[src/rtl/udp_rx_demux.sv]
// udp_rx_demux: strips the UDP header, validates the length and demuxes the payload
// to a channel tag chosen by destination port, with full AXI-Stream backpressure.
module udp_rx_demux #(
   parameter int NUM_CH = 4,
   parameter int CH_W = 2,
   parameter logic [NUM_CH*16-1:0] PORT_LIST = {16'd4003, 16'd4002, 16'd4001, 16'd4000},
   parameter bit ENABLE_FILTER = 1'b1
) (
   input  logic            clk,
   input  logic            reset,
   input  logic [7:0]      s_axis_tdata,
   input  logic            s_axis_tvalid,
   input  logic            s_axis_tlast,
   output logic            s_axis_tready,
   output logic [7:0]      m_axis_tdata,
   output logic            m_axis_tvalid,
   output logic            m_axis_tlast,
   output logic [CH_W-1:0] m_axis_tdest,
   input  logic            m_axis_tready,
   output logic [15:0]     src_port_out,
   output logic [15:0]     dst_port_out,
   output logic [15:0]     len_out,
   output logic            hdr_valid,
   output logic            err_len,
   output logic            err_hdr,
   output logic [15:0]     pkt_cnt,
   output logic [15:0]     drop_cnt
);
   typedef enum logic [1:0] {HDR, PAYLOAD, DRAIN} state_t;
   state_t state_q, state_d;
   logic [2:0] idx_q, idx_d;
   logic [47:0] hdr_q, hdr_d;
   logic [15:0] src_q, src_d, dst_q, dst_d, len_q, len_d, rem_q, rem_d;
   logic [15:0] pkt_q, pkt_d, drop_q, drop_d;
   logic [CH_W-1:0] tdest_q, tdest_d, mdest_q, mdest_d, hit_idx;
   logic [7:0] mdata_q, mdata_d;
   logic mvalid_q, mvalid_d, mlast_q, mlast_d;
   logic hv_q, hv_d, el_q, el_d, eh_q, eh_d;
   logic acc, hit, pkt_inc, drop_inc;
   logic [15:0] hdr_rem;
   // Scan from the top so the lowest matching channel index wins
   always_comb begin
      hit = 1'b0;
      hit_idx = '0;
      for (int i = NUM_CH - 1; i >= 0; i--)
         if (hdr_q[31:16] == PORT_LIST[16*i +: 16]) begin
            hit = 1'b1;
            hit_idx = CH_W'(i);
         end
   end
   assign s_axis_tready = reset & ((state_q != PAYLOAD) | !mvalid_q | m_axis_tready);
   assign acc = s_axis_tvalid & s_axis_tready;
   assign hdr_rem = hdr_q[15:0] - 16'd8;
   always_comb begin
      state_d = state_q;
      idx_d = idx_q;
      hdr_d = hdr_q;
      src_d = src_q;
      dst_d = dst_q;
      len_d = len_q;
      rem_d = rem_q;
      tdest_d = tdest_q;
      mdest_d = mdest_q;
      mdata_d = mdata_q;
      mvalid_d = mvalid_q & !m_axis_tready;
      mlast_d = mlast_q;
      hv_d = 1'b0;
      el_d = 1'b0;
      eh_d = 1'b0;
      pkt_inc = 1'b0;
      drop_inc = 1'b0;
      case (state_q)
         HDR: if (acc) begin
            idx_d = idx_q + 3'd1;
            if (idx_q < 3'd6) hdr_d = {hdr_q[39:0], s_axis_tdata};
            if (idx_q == 3'd7) begin
               idx_d = '0;
               hv_d = 1'b1;
               src_d = hdr_q[47:32];
               dst_d = hdr_q[31:16];
               len_d = hdr_q[15:0];
               rem_d = hdr_rem;
               state_d = s_axis_tlast ? HDR : DRAIN;
               if (hdr_q[15:0] < 16'd8) begin
                  el_d = 1'b1;
                  drop_inc = 1'b1;
               end else if (ENABLE_FILTER && !hit) drop_inc = 1'b1;
               else if (hdr_rem == 16'd0) pkt_inc = 1'b1;
               else if (s_axis_tlast) begin
                  el_d = 1'b1;
                  drop_inc = 1'b1;
               end else begin
                  state_d = PAYLOAD;
                  tdest_d = ENABLE_FILTER ? hit_idx : '0;
               end
            end else if (s_axis_tlast) begin
               idx_d = '0;
               eh_d = 1'b1;
               drop_inc = 1'b1;
            end
         end
         PAYLOAD: if (acc) begin
            mdata_d = s_axis_tdata;
            mvalid_d = 1'b1;
            mlast_d = (rem_q == 16'd1) | s_axis_tlast;
            mdest_d = tdest_q;
            rem_d = rem_q - 16'd1;
            if (rem_q == 16'd1) begin
               pkt_inc = 1'b1;
               state_d = s_axis_tlast ? HDR : DRAIN;
            end else if (s_axis_tlast) begin
               el_d = 1'b1;
               pkt_inc = 1'b1;
               state_d = HDR;
            end
         end
         DRAIN: if (acc && s_axis_tlast) state_d = HDR;
         default: state_d = HDR;
      endcase
      pkt_d = (pkt_inc && pkt_q != 16'hFFFF) ? pkt_q + 16'd1 : pkt_q;
      drop_d = (drop_inc && drop_q != 16'hFFFF) ? drop_q + 16'd1 : drop_q;
   end
   always_ff @(posedge clk or negedge reset) begin
      if (!reset) begin
         state_q <= HDR;
         idx_q <= '0;
         hdr_q <= '0;
         src_q <= '0;
         dst_q <= '0;
         len_q <= '0;
         rem_q <= '0;
         tdest_q <= '0;
         mdest_q <= '0;
         mdata_q <= '0;
         mvalid_q <= 1'b0;
         mlast_q <= 1'b0;
         hv_q <= 1'b0;
         el_q <= 1'b0;
         eh_q <= 1'b0;
         pkt_q <= '0;
         drop_q <= '0;
      end else begin
         state_q <= state_d;
         idx_q <= idx_d;
         hdr_q <= hdr_d;
         src_q <= src_d;
         dst_q <= dst_d;
         len_q <= len_d;
         rem_q <= rem_d;
         tdest_q <= tdest_d;
         mdest_q <= mdest_d;
         mdata_q <= mdata_d;
         mvalid_q <= mvalid_d;
         mlast_q <= mlast_d;
         hv_q <= hv_d;
         el_q <= el_d;
         eh_q <= eh_d;
         pkt_q <= pkt_d;
         drop_q <= drop_d;
      end
   end
   assign m_axis_tdata = mdata_q;
   assign m_axis_tvalid = mvalid_q;
   assign m_axis_tlast = mlast_q;
   assign m_axis_tdest = mdest_q;
   assign src_port_out = src_q;
   assign dst_port_out = dst_q;
   assign len_out = len_q;
   assign hdr_valid = hv_q;
   assign err_len = el_q;
   assign err_hdr = eh_q;
   assign pkt_cnt = pkt_q;
   assign drop_cnt = drop_q;
endmodule

[config.mk]
export PLATFORM = ihp-sg13g2
export DESIGN_NAME = udp_rx_demux
export DESIGN_NICKNAME = d
export VERILOG_FILES = /design/src/rtl/udp_rx_demux.sv
export SDC_FILE = /design/constraint.sdc
export NUM_CORES = 1
export LEC_CHECK = 0
export BUFFER_PORTS_ARGS = -buffer_cell sg13g2_buf_2
export CORE_MARGIN = 35
export CORE_UTILIZATION = 57
export DETAILED_ROUTE_END_ITERATION = 12
export GPL_ROUTABILITY_DRIVEN = 0
export PLACE_DENSITY_LB_ADDON = 0.05
export SYNTH_ARGS = -nofsm -noshare
export SYNTH_HDL_FRONTEND = slang
export SYNTH_SLANG_ARGS = --single-unit
[constraint.sdc]
create_clock -name clk -period 1.7 [get_ports clk]
set_input_delay 0.34 -clock clk [delete_from_list [all_inputs] [get_ports clk]]
set_output_delay 0.34 -clock clk [all_outputs]
set_load 0.02 [all_outputs]
==> results of run 1 <==
==> power groups by stage <==
stage               combinational [W]  sequential, W  clock [W]
global placement              0.00209        0.00748          0
detailed placement            0.00211        0.00753          0
CTS                           0.00213        0.00749    0.00410
floorplan                     0.00107        0.00760          0
finish                        0.00210        0.00749    0.00405
global route                  0.00230        0.00760    0.00427
==> worst reg2reg max path, stage delays in order, from the launching register on <==
cell      delay, ns
dfrbpq_1       0.23
nor4_1         0.16
nand3_1        0.18
nor4_2         0.20
a21oi_2        0.15
nor4_2         0.26
buf_2          0.15
nand3_1        0.09
xnor2_1        0.10
==> path summary, 6_finish.rpt <==
kind,startpoint,cells after the start,slack (ns),end
max in group asynchronous,reset,6,0.53,src_port_out[13]$_DFFE_PN0P_
min reg2reg,drop_cnt[13]$_DFFE_PN0P_,1,0.28,drop_cnt[13]$_DFFE_PN0P_
max reg2reg,hdr_q[12]$_DFFE_PN0P_,8,0.07,pkt_cnt[9]$_DFFE_PN0P_
min,s_axis_tdata[6],2,0.17,hdr_q[6]$_DFFE_PN0P_
max,hdr_q[12]$_DFFE_PN0P_,8,0.07,pkt_cnt[9]$_DFFE_PN0P_
min in group asynchronous,reset,3,0.46,hdr_q[10]$_DFFE_PN0P_
==> registers in the layout (all words and copies together), names as in the netlist <==
signal,count
m_axis_tdest,2
err_len,1
m_axis_tlast,1
hdr_valid,1
len_out,16
m_axis_tdata,8
m_axis_tvalid,1
hdr_q,48
state_q,2
dst_port_out,16
idx_q,3
src_port_out,16
tdest_q,2
err_hdr,1
rem_q,16
pkt_cnt,16
drop_cnt,16
==> area by class of cell <==
| type | count | area, um2 |
|---|---|---|
| clock buffer | 49 | 1500 |
| clock inverter | 6 | 32.7 |
| fill | 998 | 6130 |
| inverter | 14 | 76.2 |
| multi-input combinational | 400 | 4980 |
| sequential | 166 | 8140 |
| timing repair buffer | 208 | 1780 |
==> metal layers <==
| layer | part of all wire, % | global-route usage [%] | routed length [um] |
|---|---|---|---|
| Metal2 | 53 | 16.8 | 14100 |
| Metal3 | 44 | 10.9 | 11600 |
| Metal4 | 2.6 | 0.101 | 688 |
| Metal5 | 0.21 | 0 | 55 |
==> synthesized netlist by cell type (6+ instances only) <==
cell type	n	area [um2]
a21o_1	7	88.9
a21oi_1	26	236
a22oi_1	12	130
and2_1	7	63.5
buf_1	33	240
buf_2	7	63.5
dfrbpq_1	166	8130
inv_1	14	76.2
mux2_1	109	1980
nand2_1	32	232
nand2b_1	17	154
nand3_1	29	263
nand4_1	13	142
nor2_1	21	152
nor2b_1	8	72.6
nor3_1	12	109
nor4_1	13	142
o21ai_1	33	299
or2_1	7	63.5
xnor2_1	29	421
xor2_1	6	87.1
==> repair_timing <==
action,in CTS,in global routing
setup endpoints to repair,2,24
setup buffers,0,11
resized for setup,0,17
pin swaps,1,13
==> cell families after synthesis <==
group | after synthesis | synth area share, %
xor gates and xnor gates | 35 | 3.76
AOI/OAI and AO/OA | 80 | 5.80
muxes | 109 | 14.6
DFF | 166 | 60.2
and+or+nand+nor | 176 | 12.2
buffers and inverters | 58 | 3.37
==> stage by stage <==
step	hold WS (ns)	TNS, ns	instances
after floorplan	0.277	0	624
after global placement	0.275	-0.00493	777
after detailed placement	0.283	-0.0205	777
after CTS	0.139	0	832
after global routing	0.138	-0.670	843
final	0.171	0	843
==> flow_metrics.tcl, run 1 <==
set metrics [dict create \
    fp.dieArea_um2 50100 \
    slew_violations 0 \
    die_w_um 224 \
    port_buffers 108 \
    crit_buf_inv 1 \
    setup_viol 0 \
    cts-root-buf "buf_8" \
    antenna_cells 0 \
    die_height_um 224 \
    switching_share_pct 21.5 \
    seq_area_frac_synth_pct 60.2 \
    finalCriticalPeriod_ns 1.63 \
    start_util_pct 59.6 \
    p_switching_w 0.00293 \
    finalHoldViolCount 0 \
    clk_pin_slew_ns 0.03 \
    cts_num_sinks 166 \
    grt_max_degree 17 \
    critical_path_required_ns 1.95 \
    synth-seq-cells 166 \
    drt_iter0_markers 306 \
    min_path_type "input port to register" \
    place_hpwl_um 20400 \
    grt_pass1_wl_um 39500 \
    wl_per_cell_um 31.4 \
    post_synth_inst_count 624 \
    io-pin-count 109 \
    p_leak_nw 504 \
    final_common_cell "dfrbpq_1" \
    peakVddDrop_mv 15.8 \
    grt_pass1_vias 5580 \
    post-route-cell-area_um2 16500 \
    combPwrFrac_pct 15.4 \
    yosys_most_used_dff "dfrbpq_1" \
    rows 39 \
    ant_nets 0 \
    fin_skew_ns 0.00644 \
    globalRoute.totalOverflow 0 \
    netlist_area_um2 13500 \
    cts_max_level 5 \
    critical-path-max-stage-delay_ns 0.25 \
    routed_wirelength_um 26500 \
    fin_crit_sh_pct 96.1 \
    clock_path_buffers 3 \
    crit_path_end_kind "register" \
    cp_slowest_cell "nor4_2" \
    crit_fanout 6 \
    drc 0 \
    clk_latency_ns 0.37 \
    relSlewSlack_pct 87.4 \
    drive_above_1_share_pct 22.3 \
    worst_slack_ns 0.0660 \
    syn_area_per_cell_um2 21.6 \
    placed_cell_area_um2 14800 \
    drv_fanout 1 \
    core_um2 22600 \
    cp.arrival_ns 1.89 \
    holdBufCountCts 0 \
    tightestPinTransition_ns 0.316 \
    pwr-share-seq_pct 54.9 \
    antenna_found_initial 0 \
    cp-start-kind "register" \
    power_w 0.0136 \
    syn_nets 637 \
    cts_tree "built" \
    clock.fmax_ghz 0.612 \
    crit_chain "nor4_1 > nand3_1 > nor4_2 > a21oi_2 > nor4_2 > buf_2 > nand3_1 > xnor2_1" \
    cts_inserted_buffers 49 \
    yosysWarningCount 1 \
    final_core_util_pct 72.9 \
    p_per_area_nw_per_um2 826 \
    crit_family "simple AND/OR/NAND/NOR gates" \
    vias 5408 \
    outcome "finished, violations left" \
    yosysUniqueCellTypes 30 \
    first_pass_iters 4 \
    p_int_w 0.0107 \
    layout_common_cells "163 x dfrbpq_1, 120 x buf_2, 109 x mux2_1" \
    rsz0062_at_grt "true" \
    dp_slack_ns -0.0113 \
    worstSetupPathType "register to register" \
    drv_cap 0 \
    syn_to_final_growth_pct 22.2 \
    grtUsageTotal_pct 6.81 \
    clock_power_share_pct 29.7 \
    finalNetCount 852 \
    tap_cells 0 \
    violations "fanout limit" \
    via_per_inst 6.42 \
]
Power figures use the tool's default switching activity.
==> run 2: changes to the inputs <==
- PLACE_DENSITY: default -> 0.82
- PLACE_DENSITY_LB_ADDON: 0.05 -> default
==> flow_metrics.tcl, run 2 (synthesis results as in run 1) <==
set metrics [dict create \
    regToRegStartpoint "hdr_q[4]$_DFFE_PN0P_" \
    cts_num_sinks 166 \
    rsz0062_at_grt "false" \
    p_per_area_nw_per_um2 836 \
    grt_pass1_wl_um 41800 \
    combPwrFrac_pct 15.6 \
    rows 39 \
    setup_viol 0 \
    holdBufCountCts 0 \
    antenna_found_initial 0 \
    ant_nets 0 \
    fin_skew_ns 0.0306 \
    metal2_length_um 14800 \
    fin_crit_sh_pct 99.7 \
    r2r_setup_slack_ns 0.005 \
    final_common_cell "dfrbpq_1" \
    p_switching_w 0.00301 \
    violations "fanout limit" \
    drc 0 \
    cts_inserted_buffers 49 \
    slew_violations 0 \
    finalCriticalPeriod_ns 1.69 \
    drive_above_1_share_pct 21.0 \
    p_int_w 0.0107 \
    worstSetupPathType "register to register" \
    outcome "finished, violations left" \
    die_w_um 224 \
    via_per_inst 6.63 \
    cts_tree "built" \
    tap_cells 0 \
    crit_family "simple AND/OR/NAND/NOR gates" \
    crit_fanout 8 \
    grt_pass1_vias 5643 \
    relSlewSlack_pct 87.3 \
    largest_reg_flops 48 \
    drv_fanout 1 \
    crit_chain "or4_1 > nor4_1 > nor4_2 > a21o_1 > a22oi_1 > buf_2 > nand4_1 > xnor2_1" \
    whs_endpoint "m_axis_tdata[2]$_DFFE_PN0P_" \
    clk_pin_slew_ns 0.03 \
    antenna_cells 0 \
    start_util_pct 59.6 \
    metal4_length_um 968 \
    layout_common_cells "166 x dfrbpq_1, 114 x buf_2, 109 x mux2_1" \
    finalNetCount 846 \
    crit_buf_inv 1 \
    peakVddDrop_mv 10.2 \
    min_path_type "input port to register" \
    cp.arrival_ns 1.96 \
    cts-root-buf "buf_8" \
    cp_slowest_cell "or4_1" \
    finalHoldViolCount 0 \
    first_pass_iters 5 \
    die_height_um 224 \
    critical_path_required_ns 1.97 \
    clock_path_buffers 3 \
    vias 5553 \
    clock.fmax_ghz 0.590 \
    drv_cap 0 \
    cts_max_level 5 \
    switching_share_pct 21.9 \
    wl_per_cell_um 33.0 \
    syn_to_final_growth_pct 21.5 \
    r2r-end "drop_cnt[3]$_DFFE_PN0P_" \
    top_register "hdr_q" \
    globalRoute.totalOverflow 0 \
    core_um2 22600 \
    routed_wirelength_um 27600 \
    tns_ns 0 \
    reg2reg_depth 8 \
    pwr-share-seq_pct 54.8 \
    critical-path-max-stage-delay_ns 0.26 \
    min_from "s_axis_tdata[2]" \
    wl_metal3_um 11900 \
    place_hpwl_um 21100 \
    drt_iter0_markers 394 \
    grt_max_degree 17 \
    min_path_cells 2 \
    clock_power_share_pct 29.7 \
    fp.dieArea_um2 50100 \
    tightestPinTransition_ns 0.318 \
    grtUsageTotal_pct 7.20 \
    io-pin-count 109 \
    p_leak_nw 529 \
    port_buffers 108 \
    crit_path_end_kind "register" \
    cp-start-kind "register" \
    power_w 0.0137 \
    clk_latency_ns 0.39 \
]
run 2: cell count changes in the layout (fill, tap and decap cells not counted):
cell      before  now
a21oi_2        3    2
buf_4          1    3
dfrbpq_2       3    0
nor2_1        21   20
nor4_1         9   11
nor4_2         7    5
buf_2        120  114
dfrbpq_1     163  166
buf_8         36   34
nor2_2         0    1
a21oi_1       25   26
nor2b_2        2    1
nor2b_1        6    7
run 2: worst max-delay path by stage:
stage,from,end,slack (ns),cells past startpoint
finish,hdr_q[4]$_DFFE_PN0P_,drop_cnt[3]$_DFFE_PN0P_,0.005,8
global route,hdr_q[3]$_DFFE_PN0P_,drop_cnt[3]$_DFFE_PN0P_,0.02,8
CTS,hdr_q[4]$_DFFE_PN0P_,drop_cnt[3]$_DFFE_PN0P_,0.006,8
detailed placement,hdr_q[20]$_DFFE_PN0P_,pkt_cnt[10]$_DFFE_PN0P_,0.02,7
global placement,rem_q[4]$_DFFE_PN0P_,pkt_cnt[7]$_DFFE_PN0P_,0.11,8
floorplan,hdr_q[3]$_DFFE_PN0P_,pkt_cnt[10]$_DFFE_PN0P_,0.13,8
run 2: metrics by stage:
| step | std cells | instance area (um2) | hold slack (ns) | worst slack [ns] | utilization [%] |
|---|---|---|---|---|---|
| 2_1_floorplan | 624 | 13500 | 0.277 | 0.128 | - |
| 3_3_place_gp | 781 | 14800 | 0.279 | 0.108 | 65.5 |
| 3_5_place_dp | 781 | 14800 | 0.283 | 0.0187 | 65.5 |
| 4_1_cts | 836 | 16400 | 0.151 | 0.00604 | 72.3 |
| 5_1_grt | 837 | 16400 | 0.169 | 0.0223 | 72.4 |
| 6_report | 837 | 16400 | 0.177 | 0.00504 | 72.4 |
run 2: layer usage:
layer	up-vias	GRT usage [%]	share of wire (%)
Metal1	2758	-	-
Metal4	0	0.143	3.5
Metal3	185	11.2	43
Metal2	2610	18.1	53
Metal5	-	0	0
run 2: what timing repair did:
action / in CTS / in global routing
endpoints found under the hold margin: 0 / 0
setup buffers: 0 / 1
pin swaps: 1 / 1
setup endpoints to repair: 3 / 11
resized for setup: 1 / 3
run 2: area by class of cell:
class / count / area, um2
clock buffer: 49 / 1500
fill: 896 / 6240
multi-input combinational: 400 / 4950
timing repair buffer: 202 / 1710
inverter: 14 / 76.2
clock inverter: 6 / 32.7
sequential: 166 / 8130
run 2: worst reg2reg max path, delay by kind of cell, from the launching register on:
family | cells | stage delay, ns
xor+xnor | 1 | 0.11
compound gates | 2 | 0.36
flops | 1 | 0.22
buf+inv | 1 | 0.18
simple gates | 4 | 0.74
run 2: power by group through the flow:
stage               Combinational (W)  Clock (W)  Sequential (W)
floorplan                     0.00107          0         0.00760
global placement              0.00207          0         0.00747
detailed placement            0.00212          0         0.00754
CTS                           0.00215    0.00409         0.00751
global route                  0.00231    0.00428         0.00760
finish                        0.00213    0.00407         0.00751
==> run 3: changes to the inputs <==
- PLACE_DENSITY: 0.82 -> 0.94
==> flow_metrics.tcl, run 3 (synthesis results as in run 1) <==
set metrics [dict create \
    finalNonFillerCells 872 \
    min_path_type "input port to register" \
    slew_violations 0 \
    cts_max_level 5 \
    p_leak_nw 521 \
    grt_pass1_wl_um 44000 \
    via_per_inst 6.92 \
    clk_pin_slew_ns 0.03 \
    crit_buf_inv 18 \
    finalNetCount 881 \
    reg2reg_depth 19 \
    p_per_area_nw_per_um2 831 \
    min_path_cells 2 \
    die_w_um 224 \
    die_height_um 224 \
    drc 0 \
    dp_cells 778 \
    multi_input_area_um2 4970 \
    crit_family "buffers and inverters" \
    layout_common_cells "161 x dfrbpq_1, 118 x buf_2, 116 x buf_1" \
    grtUsageTotal_pct 7.50 \
    routed_wirelength_um 30400 \
    drive_above_1_share_pct 21.3 \
    cp.arrival_ns 1.97 \
    outcome "finished, violations left" \
    grt_pass1_vias 5836 \
    core_um2 22600 \
    placed_cell_area_um2 14800 \
    clock_path_buffers 3 \
    cp_slowest_cell "dfrbpq_2" \
    place_hpwl_um 21600 \
    power_w 0.0139 \
    final-seq-area_um2 8140 \
    start_util_pct 59.6 \
    final_common_cell "dfrbpq_1" \
    drt_iter0_markers 452 \
    cts_num_sinks 166 \
    finalHoldViolCount 0 \
    antenna_found_initial 0 \
    cts_inserted_buffers 49 \
    regToRegStartpoint "hdr_q[6]$_DFFE_PN0P_" \
    largest_reg_flops 48 \
    fin_skew_ns 0.0112 \
    setup_viol 2 \
    relSlewSlack_pct 86.0 \
    tns_ns -0.0342 \
    critical_path_required_ns 1.95 \
    syn_to_final_growth_pct 23.6 \
    antenna_cells 0 \
    tightestPinTransition_ns 0.352 \
    grt_max_degree 17 \
    fp.dieArea_um2 50100 \
    peakVddDrop_mv 9.14 \
    finalCriticalPeriod_ns 1.72 \
    fill_cells 850 \
    top_register "hdr_q" \
    violations "fanout limit, setup timing" \
    rsz0062_at_grt "true" \
    critical-path-max-stage-delay_ns 0.21 \
    wl_per_cell_um 34.9 \
    r2r_setup_slack_ns -0.02 \
    tap_cells 0 \
    r2r-end "len_out[6]$_DFFE_PN0P_" \
    drv_cap 0 \
    worstSetupPathType "register to register" \
    post-route-cell-area_um2 16700 \
    crit_top_cell "buf_1" \
    crit_path_end_kind "register" \
    first_pass_iters 5 \
    cp-start-kind "register" \
    whs_endpoint "m_axis_tdata[2]$_DFFE_PN0P_" \
    clk_latency_ns 0.37 \
    io-pin-count 109 \
    globalRoute.totalOverflow 0 \
    crit_chain "buf_1 > buf_1 > buf_1 > buf_1 > buf_1 > buf_1 > buf_1 > buf_1 > buf_1 > buf_1 > buf_1 > buf_1 > buf_1 > buf_1 > buf_1 > buf_1 > buf_1 > buf_1 > mux2_1" \
    drv_fanout 1 \
    rows 39 \
    hold_ws_ns 0.177 \
    vias 6036 \
    cts-root-buf "buf_8" \
    fin_crit_sh_pct 101 \
    min_from "s_axis_tdata[2]" \
    cts_tree "built" \
    crit_fanout 5 \
    worst_slack_ns -0.0198 \
    port_buffers 108 \
    clock.fmax_ghz 0.581 \
    ant_nets 0 \
    holdBufCountCts 0 \
    critPathLaunch "hdr_q[6]$_DFFE_PN0P_" \
]
[run 3: stage by stage]
stage / utilization (%) / setup WS [ns]
global placement: 65.3 / 0.0819
CTS: 72.3 / 0.00499
finish: 73.7 / -0.0198
global route: 73.7 / -0.127
floorplan: - / 0.128
detailed placement: 65.3 / -0.109
[run 3: worst reg2reg max path: stages (launching register included)]
cell and delay [ns]:
dfrbpq_2 0.21, buf_1 0.08, buf_1 0.07, buf_1 0.07
buf_1 0.07, buf_1 0.06, buf_1 0.06, buf_1 0.06
buf_1 0.07, buf_1 0.09, buf_1 0.07, buf_1 0.07
buf_1 0.08, buf_1 0.08, buf_1 0.07, buf_1 0.07
buf_1 0.07, buf_1 0.06, buf_1 0.08, mux2_1 0.10
[run 3: layer usage]
metal	global-route usage (%)	wire [um]	vias up
Metal1	-	-	2826
Metal5	0	30	-
Metal4	0.169	1700	2
Metal2	19.3	15900	2901
Metal3	11.4	12800	307
[run 3: how the worst max path moves through the flow]
stage	to	slack, ns	depth (start not counted)
6_report	len_out[6]$_DFFE_PN0P_	-0.02	19
5_1_grt	len_out[6]$_DFFE_PN0P_	-0.13	19
4_1_cts	pkt_cnt[10]$_DFFE_PN0P_	0.005	7
3_5_place_dp	pkt_cnt[10]$_DFFE_PN0P_	-0.11	7
3_3_place_gp	pkt_cnt[7]$_DFFE_PN0P_	0.08	8
2_1_floorplan	pkt_cnt[10]$_DFFE_PN0P_	0.13	8
[run 3: final cells by class]
| class | count | share of cell area [%] |
|---|---|---|
| Clock buffer | 49 | 9.01 |
| Clock inverter | 6 | 0.196 |
| Multi-Input combinational cell | 400 | 29.8 |
| Timing Repair Buffer | 237 | 11.8 |
| Sequential cell | 166 | 48.8 |
| Inverter | 14 | 0.456 |
[run 3: power breakdown]
part / internal [W] / switching (W)
combinational: 0.00105 / 0.00118
clock: 0.00280 / 0.00129
sequential: 0.00690 / 0.000655
[run 3: timing repair]
action / 4_1_cts / 5_1_grt
setup buffers: 3 / 36
setup endpoints to repair: 7 / 28
pin swaps: 4 / 14
resized for setup: 1 / 16
